===== src/rtl/sevenseg_pkg.sv =====
// Shared types and constants for the multiplexed seven-segment driver.
// Segment vectors are ordered {g,f,e,d,c,b,a}, so bit SEG_A is the LSB.
package sevenseg_pkg;

    typedef enum logic {
        BLANK = 1'b0,
        SHOW  = 1'b1
    } state_t;

    localparam int SEG_A = 0;
    localparam int SEG_B = 1;
    localparam int SEG_C = 2;
    localparam int SEG_D = 3;
    localparam int SEG_E = 4;
    localparam int SEG_F = 5;
    localparam int SEG_G = 6;

    // Active-high glyphs for hex digits 0-F.
    localparam logic [6:0] SEG_PATTERNS [16] = '{
        7'h3F, 7'h06, 7'h5B, 7'h4F, 7'h66, 7'h6D, 7'h7D, 7'h07,
        7'h7F, 7'h6F, 7'h77, 7'h7C, 7'h39, 7'h5E, 7'h79, 7'h71
    };

endpackage


===== src/rtl/sevenseg_decoder.sv =====
// Combinational hex to active-high seven-segment decoder.
// Pin polarity is applied by the instantiating driver, not here.
module sevenseg_decoder
    import sevenseg_pkg::*;
(
    input  logic [3:0] hex_i,
    output logic [6:0] seg_o
);

    assign seg_o = SEG_PATTERNS[hex_i];

endmodule


===== src/rtl/sevenseg_mux_n.sv =====
// N-digit time-multiplexed seven-segment driver with dead-time blanking,
// per-digit enables and frame-aligned shadow loading. Macro SEVENSEG_DP_EN adds a decimal point.
module sevenseg_mux_n
    import sevenseg_pkg::*;
#(
    parameter int NUM_DIGITS   = 2,
    parameter int DWELL_CYCLES = 4096,
    parameter int BLANK_CYCLES = 64,
    parameter int ACTIVE_LOW   = 1
) (
    input  logic                      clk,
    input  logic                      reset,
    input  logic [4*NUM_DIGITS-1:0]   digits,
    input  logic [NUM_DIGITS-1:0]     digit_en,
    input  logic                      load,
    output logic [6:0]                seg,
    output logic [NUM_DIGITS-1:0]     an,
    output logic                      frame_done
`ifdef SEVENSEG_DP_EN
   ,input  logic [NUM_DIGITS-1:0]     dp,
    output logic                      seg_dp
`endif
);

    localparam int CNT_MAX = (DWELL_CYCLES > BLANK_CYCLES) ? DWELL_CYCLES : BLANK_CYCLES;
    localparam int CNT_W   = $clog2(CNT_MAX + 1);
    localparam int IDX_W   = (NUM_DIGITS > 1) ? $clog2(NUM_DIGITS) : 1;

    localparam logic [CNT_W-1:0]      DWELL_LAST = CNT_W'(DWELL_CYCLES - 1);
    localparam logic [CNT_W-1:0]      BLANK_LAST = CNT_W'(BLANK_CYCLES - 1);
    localparam logic [IDX_W-1:0]      IDX_LAST   = IDX_W'(NUM_DIGITS - 1);
    localparam logic                  POL        = (ACTIVE_LOW != 0);
    localparam logic [6:0]            SEG_OFF    = {7{POL}};
    localparam logic [NUM_DIGITS-1:0] AN_OFF     = {NUM_DIGITS{POL}};

    state_t            state_q, state_d;
    logic [CNT_W-1:0]  cnt_q, cnt_d;
    logic [IDX_W-1:0]  idx_q, idx_d;
    logic              frame_end;

    always_ff @(posedge clk) begin
        if (!reset) begin
            state_q <= BLANK;
            cnt_q   <= '0;
            idx_q   <= '0;
        end else begin
            state_q <= state_d;
            cnt_q   <= cnt_d;
            idx_q   <= idx_d;
        end
    end

    always_comb begin
        state_d   = state_q;
        cnt_d     = cnt_q + CNT_W'(1);
        idx_d     = idx_q;
        frame_end = 1'b0;
        case (state_q)
            BLANK: begin
                if (cnt_q == BLANK_LAST) begin
                    state_d = SHOW;
                    cnt_d   = '0;
                end
            end
            SHOW: begin
                if (cnt_q == DWELL_LAST) begin
                    state_d   = BLANK;
                    cnt_d     = '0;
                    frame_end = (idx_q == IDX_LAST);
                    idx_d     = (idx_q == IDX_LAST) ? '0 : idx_q + IDX_W'(1);
                end
            end
            default: begin
                state_d = BLANK;
                cnt_d   = '0;
            end
        endcase
    end

    // load is a fire-and-forget request: any cycle with load=1 arms one pending flag, and
    // the values on digits/digit_en during the frame_done cycle are what get captured.
    logic [4*NUM_DIGITS-1:0] shadow_digits_q;
    logic [NUM_DIGITS-1:0]   shadow_en_q;
    logic                    pending_q;
    logic                    frame_done_q;
    logic                    capture;

    assign capture = frame_done_q && (pending_q || load);

    always_ff @(posedge clk) begin
        if (!reset) begin
            shadow_digits_q <= '0;
            shadow_en_q     <= '0;
            pending_q       <= 1'b0;
        end else if (capture) begin
            shadow_digits_q <= digits;
            shadow_en_q     <= digit_en;
            pending_q       <= 1'b0;
        end else if (load) begin
            pending_q       <= 1'b1;
        end
    end

    logic [3:0]            cur_digit;
    logic                  cur_en;
    logic [NUM_DIGITS-1:0] an_onehot;
    logic [6:0]            seg_hi;
    logic                  lit;

    always_comb begin
        cur_digit = '0;
        cur_en    = 1'b0;
        an_onehot = '0;
        for (int i = 0; i < NUM_DIGITS; i++) begin
            if (idx_q == IDX_W'(i)) begin
                cur_digit    = shadow_digits_q[4*i +: 4];
                cur_en       = shadow_en_q[i];
                an_onehot[i] = 1'b1;
            end
        end
    end

    sevenseg_decoder u_decoder (
        .hex_i (cur_digit),
        .seg_o (seg_hi)
    );

    assign lit = (state_q == SHOW) && cur_en;

    logic [6:0]            seg_q;
    logic [NUM_DIGITS-1:0] an_q;

    always_ff @(posedge clk) begin
        if (!reset) begin
            seg_q        <= SEG_OFF;
            an_q         <= AN_OFF;
            frame_done_q <= 1'b0;
        end else begin
            seg_q        <= lit ? (seg_hi ^ SEG_OFF) : SEG_OFF;
            an_q         <= lit ? (an_onehot ^ AN_OFF) : AN_OFF;
            frame_done_q <= frame_end;
        end
    end

    assign seg        = seg_q;
    assign an         = an_q;
    assign frame_done = frame_done_q;

`ifdef SEVENSEG_DP_EN
    logic [NUM_DIGITS-1:0] shadow_dp_q;
    logic                  cur_dp;
    logic                  seg_dp_q;

    always_ff @(posedge clk) begin
        if (!reset) begin
            shadow_dp_q <= '0;
        end else if (capture) begin
            shadow_dp_q <= dp;
        end
    end

    always_comb begin
        cur_dp = 1'b0;
        for (int i = 0; i < NUM_DIGITS; i++) begin
            if (idx_q == IDX_W'(i)) begin
                cur_dp = shadow_dp_q[i];
            end
        end
    end

    always_ff @(posedge clk) begin
        if (!reset) begin
            seg_dp_q <= POL;
        end else begin
            seg_dp_q <= (lit && cur_dp) ? ~POL : POL;
        end
    end

    assign seg_dp = seg_dp_q;
`else
    // Without the decimal point there is no dp shadow or output register.
`endif

endmodule

===== config.mk =====
export PLATFORM = asap7
export DESIGN_NAME = sevenseg_mux_n
export DESIGN_NICKNAME = d
export VERILOG_FILES = /design/src/rtl/sevenseg_pkg.sv /design/src/rtl/sevenseg_decoder.sv /design/src/rtl/sevenseg_mux_n.sv
export SDC_FILE = /design/constraint.sdc
export NUM_CORES = 1
export LEC_CHECK = 0
export CORE_MARGIN = 1.2
export CORE_UTILIZATION = 45
export CORNER = TC
export CTS_CLUSTER_SIZE = 25
export DETAILED_ROUTE_END_ITERATION = 10
export DONT_BUFFER_PORTS = 1
export GPL_TIMING_DRIVEN = 0
export MAX_ROUTING_LAYER = M5
export PLACE_DENSITY = 0.66
export SKIP_CTS_REPAIR_TIMING = 1
export SKIP_LAST_GASP = 1
export SYNTH_ARGS = -nofsm -noshare
export SYNTH_HDL_FRONTEND = slang
export SYNTH_SLANG_ARGS = --single-unit
export TNS_END_PERCENT = 5

===== constraint.sdc =====
# times in ps, capacitances in fF
create_clock -name clk -period 540 [get_ports clk]
set_input_delay 54 -clock clk [delete_from_list [all_inputs] [get_ports clk]]
set_output_delay 54 -clock clk [all_outputs]
set_load 1 [all_outputs]

===== asap7_excerpts/config.mk =====
# Excerpt of asap7/config.mk
# The design's config.mk overrides what is set with ?=.
export DONT_USE_CELLS          = *x1p*_ASAP7* *xp*_ASAP7*
export DONT_USE_CELLS          += SDF* ICG*
export IO_PLACER_H             ?= M4
export IO_PLACER_V             ?= M5
export PLACE_DENSITY ?= 0.60
export MIN_ROUTING_LAYER       ?= M2
export MIN_CLK_ROUTING_LAYER   ?= M4
export MAX_ROUTING_LAYER       ?= M7

===== asap7_excerpts/tech.lef =====
# Excerpt of asap7/lef/asap7_tech_1x_201209.lef
LAYER M2
  TYPE ROUTING ;
  DIRECTION HORIZONTAL ;
  WIDTH 0.018 ;
  PITCH 0.045 0.036 ;
END M2
LAYER M3
  TYPE ROUTING ;
  DIRECTION VERTICAL ;
  PITCH 0.036 ;
  WIDTH 0.018 ;
END M3
LAYER M4
  TYPE ROUTING ;
  DIRECTION HORIZONTAL ;
  PITCH 0.048 ;
  WIDTH 0.024 ;
END M4
LAYER M5
  TYPE ROUTING ;
  DIRECTION VERTICAL ;
  PITCH 0.048 ;
  WIDTH 0.024 ;
END M5
LAYER M6
  TYPE ROUTING ;
  DIRECTION HORIZONTAL ;
  PITCH 0.064 ;
  WIDTH 0.032 ;
END M6
LAYER M7
  TYPE ROUTING ;
  DIRECTION VERTICAL ;
  PITCH 0.064 ;
  WIDTH 0.032 ;
  TYPE ROUTING ;
  DIRECTION VERTICAL ;
END M7
# Excerpt of asap7/lef/asap7sc7p5t_28_R_1x_220121a.lef
SITE asap7sc7p5t
  CLASS CORE ;
  SIZE 0.054 BY 0.270 ;
END asap7sc7p5t

===== asap7_excerpts/setRC.tcl =====
# Excerpt of asap7/setRC.tcl
# kohm/um and fF/um, for estimates until the routed wires are extracted.
set_layer_rc -layer M2 -resistance 4.62311E-02 -capacitance 1.84542E-01
set_layer_rc -layer M3 -resistance 3.63251E-02 -capacitance 1.53955E-01
set_layer_rc -layer M4 -resistance 2.03083E-02 -capacitance 1.89434E-01
set_layer_rc -layer M5 -resistance 1.93005E-02 -capacitance 1.71593E-01
set_layer_rc -layer M6 -resistance 1.18619E-02 -capacitance 1.76146E-01
set_layer_rc -layer M7 -resistance 1.25311E-02 -capacitance 1.47030E-01
set_wire_rc -signal -resistance 3.23151E-02 -capacitance 1.73323E-01
set_wire_rc -clock -resistance 5.13971E-02 -capacitance 1.44549E-01

===== asap7_excerpts/cells.lib =====
/* Excerpt of the cell library that the flow read, with its values unchanged. It holds, for a
   selection of cell families, the type with the most total area after synthesis of run 1. Some
   cells of the worst setup path after layout of run 1 are included. Some of that path's arcs have
   their delay table, with only the index points near the path's slews and loads. Further tables are
   examples, with their first few index points only. All files have the units and conditions of the
   first. Everything else is left out. */
/* asap7/lib/NLDM/asap7sc7p5t_INVBUF_RVT_TT_nldm_220122.lib.gz */
library (asap7sc7p5t_INVBUF_RVT_TT_nldm_211120) {
  delay_model : table_lookup;
  capacitive_load_unit (1,ff);
  leakage_power_unit : "1pW";
  time_unit : "1ps";
  voltage_unit : "1V";
  input_threshold_pct_fall : 50;
  input_threshold_pct_rise : 50;
  nom_temperature : 25;
  nom_voltage : 0.7;
  output_threshold_pct_fall : 50;
  output_threshold_pct_rise : 50;
  slew_lower_threshold_pct_fall : 10;
  slew_lower_threshold_pct_rise : 10;
  slew_upper_threshold_pct_fall : 90;
  slew_upper_threshold_pct_rise : 90;
  operating_conditions (PVT_0P7V_25C) {
    process : 1;
    temperature : 25;
    voltage : 0.7;
  }
  lu_table_template (delay_template_7x7_x1) {
    variable_1 : input_net_transition;
    variable_2 : total_output_net_capacitance;
  }
  cell (INVx2_ASAP7_75t_R) {
    area : 0.05832;
    pin (Y) {
      direction : output;
      function : "!A";
      max_capacitance : 92.16;
      timing () {
        related_pin : "A";
        timing_sense : negative_unate;
        timing_type : combinational;
        cell_rise (delay_template_7x7_x1) {
          index_1 ("5, 10, 20");
          index_2 ("1.44, 2.88");
          values ( \
            "6.49347, 9.41474", \
            "8.27935, 11.1874", \
            "11.0707, 14.8192" \
          );
        }
      }
    }
    pin (A) {
      direction : input;
      capacitance : 1.19281;
    }
  }
}
/* asap7/lib/NLDM/asap7sc7p5t_SEQ_RVT_TT_nldm_220123.lib */
library (asap7sc7p5t_SEQ_RVT_TT_nldm_220123) {
  lu_table_template (delay_template_7x7) {
    variable_1 : input_net_transition;
    variable_2 : total_output_net_capacitance;
  }
  power_lut_template (passive_power_template_7x1) {
    variable_1 : input_transition_time;
  }
  cell (DFFHQNx1_ASAP7_75t_R) {
    area : 0.2916;
    leakage_power () {
      value : 229.737;
    }
    pin (QN) {
      direction : output;
      function : "IQN";
      max_capacitance : 46.08;
      timing () {
        related_pin : "CLK";
        timing_sense : non_unate;
        timing_type : rising_edge;
        cell_fall (delay_template_7x7) {
          index_1 ("10, 20, 40, 80");
          index_2 ("2.88, 5.76, 11.52");
          values ( \
            "60.6831, 73.1098, 93.7363", \
            "63.9543, 76.3841, 97.0178", \
            "69.5821, 82.014, 102.663", \
            "77.3232, 89.7627, 110.403" \
          );
        }
      }
    }
    pin (CLK) {
      direction : input;
      capacitance : 0.474736;
      internal_power () {
        when : "(!D * !QN)";
        fall_power (passive_power_template_7x1) {
          index_1 ("5, 10");
          values ( \
            "0.573837, 0.570405" \
          );
        }
      }
    }
    pin (D) {
      direction : input;
      capacitance : 0.558822;
    }
    ff (IQN,IQNN) {
      clocked_on : "CLK";
      next_state : "!D";
    }
  }
}
/* asap7/lib/NLDM/asap7sc7p5t_SIMPLE_RVT_TT_nldm_211120.lib.gz */
library (asap7sc7p5t_SIMPLE_RVT_TT_nldm_211120) {
  lu_table_template (delay_template_7x7_x1) {
    variable_1 : input_net_transition;
    variable_2 : total_output_net_capacitance;
  }
  power_lut_template (power_template_7x7_x1) {
    variable_1 : input_transition_time;
    variable_2 : total_output_net_capacitance;
  }
  cell (AND2x2_ASAP7_75t_R) {
    area : 0.08748;
    leakage_power () {
      value : 149.786;
    }
    pin (Y) {
      direction : output;
      function : "(A * B)";
      max_capacitance : 92.16;
    }
    pin (A) {
      direction : input;
      capacitance : 0.483326;
    }
    pin (B) {
      direction : input;
      capacitance : 0.526322;
    }
  }
  cell (NAND2x1_ASAP7_75t_R) {
    area : 0.08748;
    leakage_power () {
      value : 91.2355;
    }
    pin (Y) {
      direction : output;
      function : "(!A) + (!B)";
      max_capacitance : 46.08;
      internal_power () {
        related_pin : "B";
        rise_power (power_template_7x7_x1) {
          index_1 ("5, 10");
          index_2 ("0.72, 1.44, 2.88");
          values ( \
            "0.193895, 0.201608, 0.207855", \
            "0.186267, 0.19231, 0.1993" \
          );
        }
      }
    }
    pin (A) {
      direction : input;
      capacitance : 0.990183;
    }
    pin (B) {
      direction : input;
      capacitance : 0.990331;
    }
  }
  cell (OR3x1_ASAP7_75t_R) {
    area : 0.08748;
    pin (Y) {
      direction : output;
      function : "(A) + (B) + (C)";
      max_capacitance : 46.08;
      timing () {
        related_pin : "C";
        timing_sense : positive_unate;
        timing_type : combinational;
        cell_fall (delay_template_7x7_x1) {
          index_1 ("20, 40");
          index_2 ("2.88, 5.76");
          values ( \
            "40.6799, 50.9759", \
            "44.4442, 54.7112" \
          );
        }
      }
    }
    pin (A) {
      direction : input;
      capacitance : 0.591509;
    }
    pin (B) {
      direction : input;
      capacitance : 0.553062;
    }
    pin (C) {
      direction : input;
      capacitance : 0.553348;
    }
  }
  cell (OR4x1_ASAP7_75t_R) {
    area : 0.10206;
    pin (Y) {
      direction : output;
      function : "(A) + (B) + (C) + (D)";
      max_capacitance : 46.08;
      timing () {
        related_pin : "D";
        timing_sense : positive_unate;
        timing_type : combinational;
        cell_fall (delay_template_7x7_x1) {
          index_1 ("20, 40");
          index_2 ("0.72, 1.44, 2.88");
          values ( \
            "39.549, 43.6281, 50.2253", \
            "42.9612, 47.0284, 53.5922" \
          );
        }
      }
    }
    pin (A) {
      direction : input;
      capacitance : 0.596175;
    }
    pin (B) {
      direction : input;
      capacitance : 0.551855;
    }
    pin (C) {
      direction : input;
      capacitance : 0.547777;
    }
    pin (D) {
      direction : input;
      capacitance : 0.567232;
    }
  }
  cell (OR5x1_ASAP7_75t_R) {
    area : 0.11664;
    pin (Y) {
      direction : output;
      function : "(A) + (B) + (C) + (D) + (E)";
      max_capacitance : 46.08;
      timing () {
        related_pin : "A";
        timing_sense : positive_unate;
        timing_type : combinational;
        cell_fall (delay_template_7x7_x1) {
          index_1 ("20, 40, 80");
          index_2 ("1.44, 2.88, 5.76, 11.52");
          values ( \
            "44.2094, 51.4692, 63.3391, 83.8925", \
            "49.4377, 56.6735, 68.7139, 89.2753", \
            "58.7202, 66.1094, 78.1715, 98.5103" \
          );
        }
      }
      timing () {
        related_pin : "D";
        timing_sense : positive_unate;
        timing_type : combinational;
        cell_fall (delay_template_7x7_x1) {
          index_1 ("10, 20, 40");
          index_2 ("1.44, 2.88");
          values ( \
            "50.3696, 57.6235", \
            "52.3726, 59.6515", \
            "55.9351, 63.1926" \
          );
        }
      }
    }
    pin (A) {
      direction : input;
      capacitance : 0.516661;
    }
    pin (B) {
      direction : input;
      capacitance : 0.469667;
    }
    pin (C) {
      direction : input;
      capacitance : 0.468006;
    }
    pin (D) {
      direction : input;
      capacitance : 0.468636;
    }
    pin (E) {
      direction : input;
      capacitance : 0.505944;
    }
  }
}

# Word level (Yosys, flattened, before mapping)
# Memory sizes are Yosys's and may differ from the RTL's.
# Index checks and enable logic that the tools add are counted.
# classes
n_addsub	2
magnitude_cmp	1
n_eq_ne	2
mux	13
n_bitwise	5
n_reduce_logical	7
# ops
cell	n
13-bit two-way mux	2
13-bit case mux with 2 select lines	1
7-bit two-way mux	2
13-bit by 1-bit adder with 13-bit output (second input constant)	1
13-bit by 12-bit == test with 1-bit output (second input constant)	1
13-bit by 6-bit == test with 1-bit output (second input constant)	1
7-bit inverter	1
1-bit two-way mux	6
5-bit >= comparator (second input constant)	1
4-bit inverter with 5-bit output	1
4-bit two-way mux	1
2-bit AND reduction	2
3-bit AND reduction	1
1-bit logical AND	2
1-bit inverter	2
2-bit inverter	1
1-bit case mux with 2 select lines	1
2-bit OR reduction	1
1-bit adder (second input constant)	1
1-bit logical OR	1
# totals
regBits	36
mem_bits_ro	112
input_bits	13
out_inout_bits	10
word_cells	40
mem_count	1
# memory_table
memory	depth	width	rd	rd_ports_with_merged_regs	write_ports	line_no	text
(name not given)	16	7	1	0	0	sevenseg_decoder.sv:10	assign seg_o = SEG_PATTERNS[hex_i];

# Longest topological paths before layout
# Gate-level depths: netlist of run 1.
# logic_depth
word_depth	6
depth_mapped	7

# Cells and area by module
# From an unflattened synthesis of run 1, not the netlist that was laid out.
# hier_totals
hier_cells	184
area_unflattened_um2	24.349
# modules_own_cells
mod	instances	cells_per_inst	area_per_inst_um2	seq_area_each_um2
sevenseg_mux_n	1	150	20.762	10.498
sevenseg_decoder	1	34	3.587	0.000

# Worst setup path before layout of run 1
# Ideal clock, no wire load.
# synth_timing
path_kind	reg-to-reg
from	register cnt_q[0]
to	register frame_done_q (netlist: frame_done)
setup_time_ps	16.6
arrival_ps	266.7
t_required_ps	523.4
slack_ps	256.7
stages_incl_launch_ff	6
n_path_buf	0
period_less_slack_ps	283.3
cell_sequence	DFFHQNx1 > OR5x1 > OR3x1 > OR5x1 > OR4x1 > INVx2
# synth_via
elab_chain_len	2
# synth_rtl
item	line_no	text
start: declaration	sevenseg_mux_n.sv:37	logic [CNT_W-1:0] cnt_q, cnt_d;
start signal: assignment	sevenseg_mux_n.sv:48	cnt_q <= cnt_d;
13-bit by 12-bit == test with 1-bit output	sevenseg_mux_n.sv:66	if (cnt_q == DWELL_LAST) begin
3-bit AND reduction (no line)	n/a	
end signal: assignment	sevenseg_mux_n.sv:141	frame_done_q <= frame_end;
end: declaration	sevenseg_mux_n.sv:85	logic frame_done_q;
# Every way passes these cells.
# A chain may end at the register's enable or synchronous reset.

# Worst setup path after layout of run 1
# Same ends and word-level chain as after synthesis.

# The excerpt's cells in the synthesized netlist of run 1
# synth_cells_by_type
cell_type	n	area_um2
DFFHQNx1	36	10.498
NAND2x1	19	1.662
AND2x2	16	1.400
OR3x1	7	0.612
OR4x1	4	0.408
OR5x1	3	0.350
INVx2	2	0.117
types not in the excerpt (18)	87	7.961
all cells	174	23.007

# Slew, load and delay along the final worst setup path of run 1
# Loads are pin plus wire capacitance. Wire resistance can move a delay away from a plain table lookup.
# layout_path_start
path_kind	reg-to-reg
launch_clock_arrival_ps	51.6
# layout_arcs
cell_type	pins	edges	wire_delay_in_ps	input_transition_ps	fanout	load_cap_fF	cell_delay_ps
DFFHQNx1	CLK -> QN	rise -> fall	0.0	32.0	5	3.94	71.7
OR5x1	A -> Y	fall -> fall	0.4	43.4	5	3.64	60.4
OR3x1	C -> Y	fall -> fall	0.5	38.4	4	3.46	46.0
OR5x1	D -> Y	fall -> fall	0.4	31.4	3	2.22	58.3
OR4x1	D -> Y	fall -> fall	0.2	27.9	1	1.28	44.0
INVx2	A -> Y	fall -> rise	0.1	18.6	1	0.64	8.7
# layout_path_end
arrival_ps	342.3
t_required_ps	581.6
slack_ps	239.3

==> impl_metrics.toml, run 1 <==
[detailed_routing]
m2_length_um = 144
drt-pass1-iter-count = 4
drt-wirelength-per-cell_um = 1.534
wl_m4_um = 43
dr_wl_m3_um = 154
drt_first_iter_violations = 29
vias = 1478
vias_per_cell = 6.371
drc_violations = 0
routed_wirelength_um = 356
antenna_left = 0

[timing]
slew_viol_final = 0
hold_vio_cnt_final = 0
final_period_minus_worst_setup_slack_ps = 300.7
fin_skew_ps = 4.505
setup-tns-final_ps = 0
final-setup-viol-count = 0
worst_pin_slew_ps = 72.60
timing.slew.headroom = 0.7731
timing.final.crit_share = 0.5569
rsz0062_at_grt = "false"
max_freq_ghz = 3.325

[clock_tree]
cts_root_buffer = "BUFx2_ASAP7_75t_R"
clock_path_buffers = 2
cts_sinks = 36
tritoncts = "done"
clk-insertion-delay-late_ps = 52
clock_tree.htree_level_count = 2
cts-buffers-inserted = 5
clk_pin_slew_worst_paths_ps = 32

[power]
static-leakage-power_nw = 23.31
netSwitchingPower_uw = 26.99
power.switching_fraction = 0.2178
share_seq_of_total_power = 0.643
internal_power_uw = 96.91
share_clk_of_total_power = 0.334
pwr_cell_area_mw_per_mm2 = 4939
max-vdd-ir-drop_v = 0.001015
power.share.combinational = 0.023

[synth]
synth_fp_nets = 187
netlist-cell-type-count = 25
synth-seq-cells = 36
syn-cell-area_um2 = 23.01
syn_inst = 174
syn_area_per_cell_um2 = 0.1322
ys_seq_area_frac = 0.4563
synth_warnings = 1

[placement]
port_buffers = 0
placed_cell_area_um2 = 24.47
numPlacedInstances = 224
dpl.hpwl_um = 267.3
place_congestion = 0.5002

[setup_path]
reg2reg_from = "cnt_q[0]"
capturing_element_type_of_the_critical_path = "flop"
rr_endpoint = "frame_done"
timing.critical_path.fanout_max = 5
crit_required_ps = 582
worst_r2r_path_depth = 5
reg2reg_slack_ps = 239
startpoint_type = "flop"
worst_setup_path_type = "reg2reg"
worst-endpoint-arrival_ps = 342

[floorplan]
num_io_pins = 23
core-area_um2 = 47.75
initial_utilization = 0.4818
dieArea_um2 = 91.20
die_width_um = 9.550
num_rows = 25
die_h_um = 9.550

[hold_path]
hold_end = "pending_q"
holdPathStages = 1
worst_hold_path_type = "in2reg"
min-delay-start = "load"

[final_layout]
final_cells = 232
finish.instance_area_um2 = 25.09
area_growth_syn_to_layout_pct = 9.063
drive_above_1_share = 0.2967
finish.net_count = 194
antenna-diode-count = 0
utilization = 0.5255
layout.filler_cells = 265

[global_route]
grt_pass1_wl_um = 601
grt_overflow = 0
grtUsageTotal = 0.06801
largest_net_degree_at_the_start_of_global_routing = 11
first_global_vias = 1375

[job]
timing.max_cap.violations = 0

[run_status]
status = "finished, final reports clean"
-- power by group through the flow --
stage          registers [mW]  clock network [mW]  logic [mW]
6_report               0.0797              0.0414     0.00284
5_1_grt                0.0797              0.0441     0.00299
4_1_cts                0.0797              0.0419     0.00288
3_5_place_dp           0.0832                   0     0.00287
3_3_place_gp           0.0832                   0     0.00281
2_1_floorplan          0.0831                   0     0.00258
-- layer usage --
| layer | vias to the layer above | GRT usage | share of wire |
|---|---|---|---|
| M1 | 609 | - | - |
| M2 | 785 | 0.1101 | 0.40 |
| M3 | 70 | 0.09104 | 0.43 |
| M4 | 14 | 0.03379 | 0.12 |
| M5 | 0 | 0.02374 | 0.037 |
| M6 | 0 | - | 0 |
| M7 | - | - | 0 |
-- worst max-delay path: stages, from the launching register on --
cell and delay, ps:
DFFHQNx1_ASAP7_75t_R 72, OR5x1_ASAP7_75t_R 60, OR3x1_ASAP7_75t_R 46, OR5x1_ASAP7_75t_R 58
OR4x1_ASAP7_75t_R 44, INVx2_ASAP7_75t_R 9
-- state kept, by name, summed over array words and instances, names as in the netlist --
| signal | cells |
|---|---|
| an | 2 |
| shadow_digits_q | 8 |
| seg | 7 |
| state_q | 1 |
| frame_done | 1 |
| idx_q | 1 |
| cnt_q | 13 |
| pending_q | 1 |
| shadow_en_q | 2 |
-- cell type report --
cell class	count	area, um2	area share
flip-flops and latches	36	10.50	0.4184
plain buffers	6	0.4374	0.01743
inverters	19	0.8602	0.03428
well taps	50	1.458	0.05811
clock buffers	8	0.6269	0.02499
multi-input cells	113	11.21	0.4468
-- kinds of logic (layout without fill, tap and decap cells) --
kind of cell | count (synthesis) | count (layout) | share of synthesized area
and+or+nand+nor | 74 | 74 | 0.2928
DFF | 36 | 36 | 0.4563
AOI/OAI and AO/OA | 35 | 35 | 0.1673
buffers and inverters | 25 | 33 | 0.05640
xor gates and xnor gates | 3 | 3 | 0.02155
adders and majority gates | 1 | 1 | 0.005703
-- placed cells by master (no fill, tap or decap), types with 2 or more instances in the layout --
master,Yosys,layout
AO221x1_ASAP7_75t_R,3,3
NOR2x1_ASAP7_75t_R,3,3
DFFHQNx1_ASAP7_75t_R,36,36
AOI21x1_ASAP7_75t_R,3,3
AO21x1_ASAP7_75t_R,11,11
AND3x1_ASAP7_75t_R,11,11
INVx1_ASAP7_75t_R,17,17
NAND2x1_ASAP7_75t_R,19,19
OR2x2_ASAP7_75t_R,6,6
OR5x1_ASAP7_75t_R,3,3
OR4x1_ASAP7_75t_R,4,4
OA211x2_ASAP7_75t_R,11,11
BUFx2_ASAP7_75t_R,6,13
OAI21x1_ASAP7_75t_R,3,3
XOR2x2_ASAP7_75t_R,2,2
INVx2_ASAP7_75t_R,2,2
AND2x2_ASAP7_75t_R,16,16
AO32x1_ASAP7_75t_R,2,2
OR3x1_ASAP7_75t_R,7,7
AND4x1_ASAP7_75t_R,4,4
-- how the worst max path moves through the flow --
stage	from	to	slack (ps)	cells past startpoint
final	cnt_q[0]	frame_done	239	5
after detailed placement	cnt_q[0]	frame_done	243	5
after CTS	cnt_q[0]	frame_done	239	5
after floorplan	cnt_q[0]	frame_done	257	5
after global placement	cnt_q[0]	frame_done	243	5
after global routing	cnt_q[0]	frame_done	229	5
-- Yosys cell counts --
library cell          count  area share
AND2x2_ASAP7_75t_R       16       0.061
AND2x4_ASAP7_75t_R        1      0.0063
AND3x1_ASAP7_75t_R       11       0.042
AND4x1_ASAP7_75t_R        4       0.018
AO21x1_ASAP7_75t_R       11       0.042
AO221x1_ASAP7_75t_R       3       0.019
AO22x1_ASAP7_75t_R        1      0.0057
AO32x1_ASAP7_75t_R        2       0.010
AOI21x1_ASAP7_75t_R       3       0.015
BUFx2_ASAP7_75t_R         6       0.019
DFFHQNx1_ASAP7_75t_R     36        0.46
INVx1_ASAP7_75t_R        17       0.032
INVx2_ASAP7_75t_R         2      0.0051
MAJx2_ASAP7_75t_R         1      0.0057
NAND2x1_ASAP7_75t_R      19       0.072
NOR2x1_ASAP7_75t_R        3       0.011
OA211x2_ASAP7_75t_R      11       0.056
OA21x2_ASAP7_75t_R        1      0.0044
OAI21x1_ASAP7_75t_R       3       0.015
OR2x2_ASAP7_75t_R         6       0.023
OR3x1_ASAP7_75t_R         7       0.027
OR4x1_ASAP7_75t_R         4       0.018
OR5x1_ASAP7_75t_R         3       0.015
XNOR2x1_ASAP7_75t_R       1      0.0076
XOR2x2_ASAP7_75t_R        2       0.014
-- stage by stage --
step	setup slack (ps)	hold slack, ps	power [mW]
global placement	243.4	65.77	0.08598
global route	229.1	8.084	0.1268
finish	239.3	12.29	0.1239
detailed placement	242.6	66.97	0.08609
floorplan	256.7	63.48	0.08571
CTS	239.4	11.00	0.1245
Note: power is estimated with default switching activity, not from simulation.
==> run 2, diff against run 1 <==
--- a/config.mk
+++ b/config.mk
@@ -5,6 +5,7 @@
 export SDC_FILE = /design/constraint.sdc
 export NUM_CORES = 1
 export LEC_CHECK = 0
+export ABC_AREA = 1
 export CORE_MARGIN = 1.2
 export CORE_UTILIZATION = 45
 export CORNER = TC
@@ -13,7 +14,7 @@
 export DONT_BUFFER_PORTS = 1
 export GPL_TIMING_DRIVEN = 0
 export MAX_ROUTING_LAYER = M5
-export PLACE_DENSITY = 0.66
+export PLACE_DENSITY = 0.68
 export SKIP_CTS_REPAIR_TIMING = 1
 export SKIP_LAST_GASP = 1
 export SYNTH_ARGS = -nofsm -noshare
==> constraint.sdc (replaced) <==
# times in ps, capacitances in fF
create_clock -name clk -period 274 [get_ports clk]
set_input_delay 27.4 -clock clk [delete_from_list [all_inputs] [get_ports clk]]
set_output_delay 27.4 -clock clk [all_outputs]
set_load 1 [all_outputs]
==> impl_metrics.toml, run 2 <==
[run_status]
status = "finished, final reports clean"

[setup_path]
crit_required_ps = 316
timing.critical_path.fanout_max = 10
critPathMaxStageDelay_ps = 74
capturing_element_type_of_the_critical_path = "flop"
critical_path.cell_chain = "BUFx12f, OAI21x1, INVx4, NOR2x2, AND3x2, NOR2x2, NAND2x2"
critical-path-top-cell-by-count = "NOR2x2_ASAP7_75t_R"
startpoint_type = "flop"
worst-endpoint-arrival_ps = 305
worst_path_max_delay_cell = "DFFHQNx1_ASAP7_75t_R"
worst_setup_path_type = "reg2reg"

[final_layout]
area_growth_syn_to_layout_pct = 15.30
layout.filler_cells = 309
largest_reg_flops = 13
antenna-diode-count = 0
multi_input_comb_area_um2 = 13.21
seqCellArea_um2 = 10.50
finish.instance_area_um2 = 29.99
layout_common_cells = "NAND2x1_ASAP7_75t_R (36), DFFHQNx1_ASAP7_75t_R (36), BUFx2_ASAP7_75t_R (33), INVx1_ASAP7_75t_R (27), NOR2x1_ASAP7_75t_R (17)"
drive_above_1_share = 0.2863
finish.net_count = 246
top_register = "cnt_q"

[power]
pwr_cell_area_mw_per_mm2 = 9106
share_seq_of_total_power = 0.573
netSwitchingPower_uw = 62.05
share_clk_of_total_power = 0.395
internal_power_uw = 211.0
power.switching_fraction = 0.2272
static-leakage-power_nw = 28.34
power.share.combinational = 0.033
max-vdd-ir-drop_v = 0.002020

[detailed_routing]
drt-wirelength-per-cell_um = 1.330
drt-pass1-iter-count = 3
dr_wl_m3_um = 169
drc_violations = 0
m2_length_um = 180
drt_first_iter_violations = 31
routed_wirelength_um = 383
antenna_left = 0
wl_m4_um = 17
vias = 1595
vias_per_cell = 5.538

[synth]
synth-main-ff-cell = "DFFHQNx1_ASAP7_75t_R"
syn-cell-area_um2 = 26.01
syn_inst = 205
synthTopCellsByCount = "DFFHQNx1_ASAP7_75t_R (36), NAND2x1_ASAP7_75t_R (36), INVx1_ASAP7_75t_R (27), NOR2x1_ASAP7_75t_R (17), OAI21x1_ASAP7_75t_R (12)"
netlist-cell-type-count = 27
synth-compound-area-share = 0.1670
synth_comb_area_leader = "simple AND/OR/NAND/NOR gates"
synth-seq-cells = 36
synth_warnings = 1
postSynth.asyncResetShare = 0
synth_fp_nets = 218
ys_top_cells_by_area = "DFFHQNx1_ASAP7_75t_R (40%), NAND2x1_ASAP7_75t_R (12%), NOR2x1_ASAP7_75t_R (5.7%)"
simple_gate_area_share_of_the_yosys_netlist = 0.3346
yosysTopAreaCellShare = 0.4036
ys_seq_area_frac = 0.4036
synthAdderAreaFrac = 0
post_synth_xor_area_fraction = 0.006166
syn_area_per_cell_um2 = 0.1269
synth_top_area_cell = "DFFHQNx1_ASAP7_75t_R"

[timing]
final_period_minus_worst_setup_slack_ps = 262.5
final-setup-viol-count = 0
fin_skew_ps = 5.769
timing.final.crit_share = 0.9581
max_freq_ghz = 3.809
hold_ws_ps = 1.999
hold_vio_cnt_final = 0
timing.slew.headroom = 0.7060
worst_pin_slew_ps = 94.09
slew_viol_final = 0

[floorplan]
initial_utilization = 0.4720
die_h_um = 10.00
num_rows = 27
die_width_um = 10.00
dieArea_um2 = 100.0
core-area_um2 = 55.11
num_io_pins = 23

[placement]
placed_cell_area_um2 = 27.59
port_buffers = 0
place_congestion = 0.5319
dpl.hpwl_um = 275.8

[global_route]
grtUsageTotal = 0.06468
grt_overflow = 0
first_global_vias = 1528
grt_pass1_wl_um = 651
largest_net_degree_at_the_start_of_global_routing = 13

[clock_tree]
cts-buffers-inserted = 5
tritoncts = "done"
cts_root_buffer = "BUFx2_ASAP7_75t_R"
cts_sinks = 36
clock_tree.htree_level_count = 2
clk_pin_slew_worst_paths_ps = 38
clk-insertion-delay-late_ps = 54
clock_path_buffers = 2

[job]
timing.max_cap.violations = 0

[hold_path]
worst_hold_path_type = "in2reg"
-- run 2: changes by cell type after synthesis, moves of 5 or more --
cell,previous run,this run
AND2x2_ASAP7_75t_R,16,4
AO21x1_ASAP7_75t_R,11,5
AOI21x1_ASAP7_75t_R,3,8
INVx1_ASAP7_75t_R,17,27
NAND2x1_ASAP7_75t_R,19,36
NAND2x2_ASAP7_75t_R,0,5
NOR2x1_ASAP7_75t_R,3,17
OAI21x1_ASAP7_75t_R,3,12
-- run 2: cell families (layout without fill, tap and decap cells) --
logic type | Yosys count | count (layout)
buffers and inverters | 39 | 68
flip-flops | 36 | 36
XOR/XNOR | 1 | 1
AO/OA/AOI/OAI | 38 | 38
AND/OR/NAND/NOR | 91 | 91
-- run 2: metrics by stage --
step                      instances  TNS (ps)  setup slack (ps)    util  power (mW)
after detailed placement        259         0             15.14  0.5005      0.1698
after floorplan                 205         0             29.37       -      0.1690
after CTS                       267         0             12.10  0.5164      0.2715
final                           288         0             11.47  0.5442      0.2731
after global placement          259         0             16.03  0.5005      0.1697
after global routing            288   -0.2539           -0.2539  0.5442      0.2791
-- run 2: worst paths after layout --
kind               from   endpoint  slack, ps  cells past startpoint
max               idx_q     seg[6]         11                      7
min reg2reg  frame_done  pending_q         52                      1
min                load  pending_q          2                      4
max reg2reg       idx_q     seg[6]         11                      7
-- run 2: final cells by class --
cell class / instances / share of cell area
multi-input cells: 130 / 0.4404
clock buffers: 7 / 0.02577
repair buffers: 21 / 0.05105
flip-flops and latches: 36 / 0.3500
clock inverters: 1 / 0.003403
plain buffers: 9 / 0.02965
inverters: 30 / 0.04716
well taps: 54 / 0.05250
-- run 2: layer usage --
metal | track usage | share of wire
M2 | 0.1166 | 0.47
M3 | 0.08768 | 0.44
M4 | 0.01879 | 0.044
M5 | 0.02079 | 0.039
M6 | - | 0
M7 | - | 0
-- run 2: worst max-delay path, delay by kind of cell, from the launching register on --
| family | cells | cell delay, ps |
|---|---|---|
| flip-flops | 1 | 74 |
| AND/OR/NAND/NOR | 4 | 72 |
| AO/OA/AOI/OAI | 1 | 46 |
| buffers and inverters | 2 | 54 |
-- run 2: power groups by stage --
stage	sequential (mW)	combinational (mW)	clock, mW
4_1_cts	0.156	0.00637	0.109
6_report	0.156	0.00899	0.108
2_1_floorplan	0.163	0.00565	0
3_5_place_dp	0.163	0.00636	0
5_1_grt	0.156	0.00965	0.113
3_3_place_gp	0.163	0.00628	0
==> run 3, diff against run 2 <==
--- a/config.mk
+++ b/config.mk
@@ -6,6 +6,7 @@
 export NUM_CORES = 1
 export LEC_CHECK = 0
 export ABC_AREA = 1
+export CORE_ASPECT_RATIO = 0.9
 export CORE_MARGIN = 1.2
 export CORE_UTILIZATION = 45
 export CORNER = TC
==> impl_metrics.toml, run 3 (synthesized netlist as in run 2, its figures left out) <==
[setup_path]
crit_required_ps = 314
worst_setup_path_type = "reg2reg"
worst_path_max_delay_cell = "DFFHQNx1_ASAP7_75t_R"
startpoint = "idx_q"
startpoint_type = "flop"
worstPathBufferInverterCount = 2
reg2reg_slack_ps = 13
critPathMaxStageDelay_ps = 73
critical_path.cell_chain = "BUFx12f, OAI21x1, INVx4, NOR2x2, AND3x2, NOR2x2, NAND2x2"
capturing_element_type_of_the_critical_path = "flop"
critical-path-top-cell-by-count = "NOR2x2_ASAP7_75t_R"
worst_r2r_path_depth = 7
cpLargestDelayFamily = "flip-flops"
worst-endpoint-arrival_ps = 301
reg2reg_from = "idx_q"
rr_endpoint = "seg[6]"
timing.critical_path.fanout_max = 10

[hold_path]
holdPathStages = 4
hold_end = "pending_q"
min-delay-start = "load"
worst_hold_path_type = "in2reg"

[power]
static-leakage-power_nw = 27.95
max-vdd-ir-drop_v = 0.001942
pwr_cell_area_mw_per_mm2 = 8466
total_power_uw = 251.7

[clock_tree]
tritoncts = "done"
clk_pin_slew_worst_paths_ps = 36
clk-insertion-delay-late_ps = 53
clock_tree.htree_level_count = 2
clock_path_buffers = 2
cts_sinks = 36
cts-buffers-inserted = 5
cts_root_buffer = "BUFx2_ASAP7_75t_R"

[global_route]
largest_net_degree_at_the_start_of_global_routing = 12
first_global_vias = 1417
grt_overflow = 0
grt_pass1_wl_um = 605
grtUsageTotal = 0.06167

[final_layout]
drive_above_1_share = 0.2863
finish.net_count = 246
antenna-diode-count = 0
layout_common_cells = "NAND2x1_ASAP7_75t_R (36), DFFHQNx1_ASAP7_75t_R (36), BUFx2_ASAP7_75t_R (33), INVx1_ASAP7_75t_R (27), NOR2x1_ASAP7_75t_R (17)"
largest_reg_flops = 13
area_growth_syn_to_layout_pct = 14.29
top_register = "cnt_q"

[timing]
fin_skew_ps = 5.284
max_freq_ghz = 3.830
timing.slew.headroom = 0.7072
worst_pin_slew_ps = 93.70
rsz0062_at_grt = "false"
hold_ws_ps = -0.002186
hold_vio_cnt_final = 1
setup-tns-final_ps = 0
final_period_minus_worst_setup_slack_ps = 261.1
final-setup-viol-count = 0
timing.final.crit_share = 0.9529
slew_viol_final = 0

[detailed_routing]
vias = 1616
drt-pass1-iter-count = 3
drc_violations = 0
routed_wirelength_um = 370
vias_per_cell = 5.650
drt_first_iter_violations = 36
drt-wirelength-per-cell_um = 1.294
antenna_left = 0

[placement]
dpl.hpwl_um = 276.6
port_buffers = 0
place_congestion = 0.5401

[floorplan]
core-area_um2 = 55.72
initial_utilization = 0.4668
num_io_pins = 23
dieArea_um2 = 100.1
num_rows = 26
die_width_um = 10.41
die_h_um = 9.612

[run_status]
status = "complete, but fails checks"
violations = "hold timing"

[job]
timing.max_cap.violations = 0
==> run 3: cell types whose count changed in the layout (fill, tap and decap cells not counted) <==
cell | previous run | this run
BUFx10_ASAP7_75t_R | 2 | 0
BUFx4f_ASAP7_75t_R | 0 | 2
INVx3_ASAP7_75t_R | 2 | 3
INVx5_ASAP7_75t_R | 1 | 0
==> run 3: worst max-delay path by stage <==
stage | to | slack (ps) | cells past startpoint
final | seg[6] | 13 | 7
after global routing | seg[6] | 5 | 7
after CTS | seg[6] | 15 | 7
after detailed placement | seg[6] | 15 | 7
after global placement | seg[6] | 15 | 7
after floorplan | seg[6] | 29 | 7
==> run 3: routing by layer <==
| metal | up-vias | GRT usage | routed length (um) |
|---|---|---|---|
| M3 | 50 | 0.07877 | 147 |
| M4 | 12 | 0.01798 | 19 |
| M5 | 0 | 0.01729 | 11 |
| M6 | 0 | - | 0 |
| M2 | 846 | 0.1184 | 191 |
| M1 | 708 | - | - |
| M7 | - | - | 0 |
==> run 3: report_power, final <==
| group | leakage (nW) | internal (mW) | total, mW | switching, mW |
|---|---|---|---|---|
| combinational | 19.4 | 0.00442 | 0.00894 | 0.00450 |
| clock | 0.691 | 0.0333 | 0.0863 | 0.0530 |
| sequential | 7.84 | 0.155 | 0.156 | 0.00120 |
| total | 27.9 | 0.193 | 0.252 | 0.0587 |
==> run 3: metrics by stage <==
step / util / instances / setup slack, ps / instance area (um2) / hold slack, ps
floorplan: - / 205 / 29.37 / 26.01 / 44.35
global placement: 0.4940 / 257 / 15.41 / 27.53 / 46.12
detailed placement: 0.4940 / 257 / 15.40 / 27.53 / 46.56
CTS: 0.5060 / 265 / 15.15 / 28.20 / -16.80
global route: 0.5335 / 286 / 4.765 / 29.73 / 0.3284
finish: 0.5335 / 286 / 12.89 / 29.73 / -0.002186
==> run 3: tightest hold or removal path: stages <==
cell and delay (ps):
BUFx2_ASAP7_75t_R 15, INVx1_ASAP7_75t_R 7, NAND2x1_ASAP7_75t_R 8, AND3x1_ASAP7_75t_R 15
==> run 3: area by class of cell <==
cell class	count	area, um2
inverters	30	1.414
plain buffers	9	0.8894
repair buffers	21	1.531
flip-flops and latches	36	10.50
fillers	295	26.00
clock buffers	7	0.5978
multi-input cells	130	13.21
clock inverters	1	0.07290
well taps	52	1.516
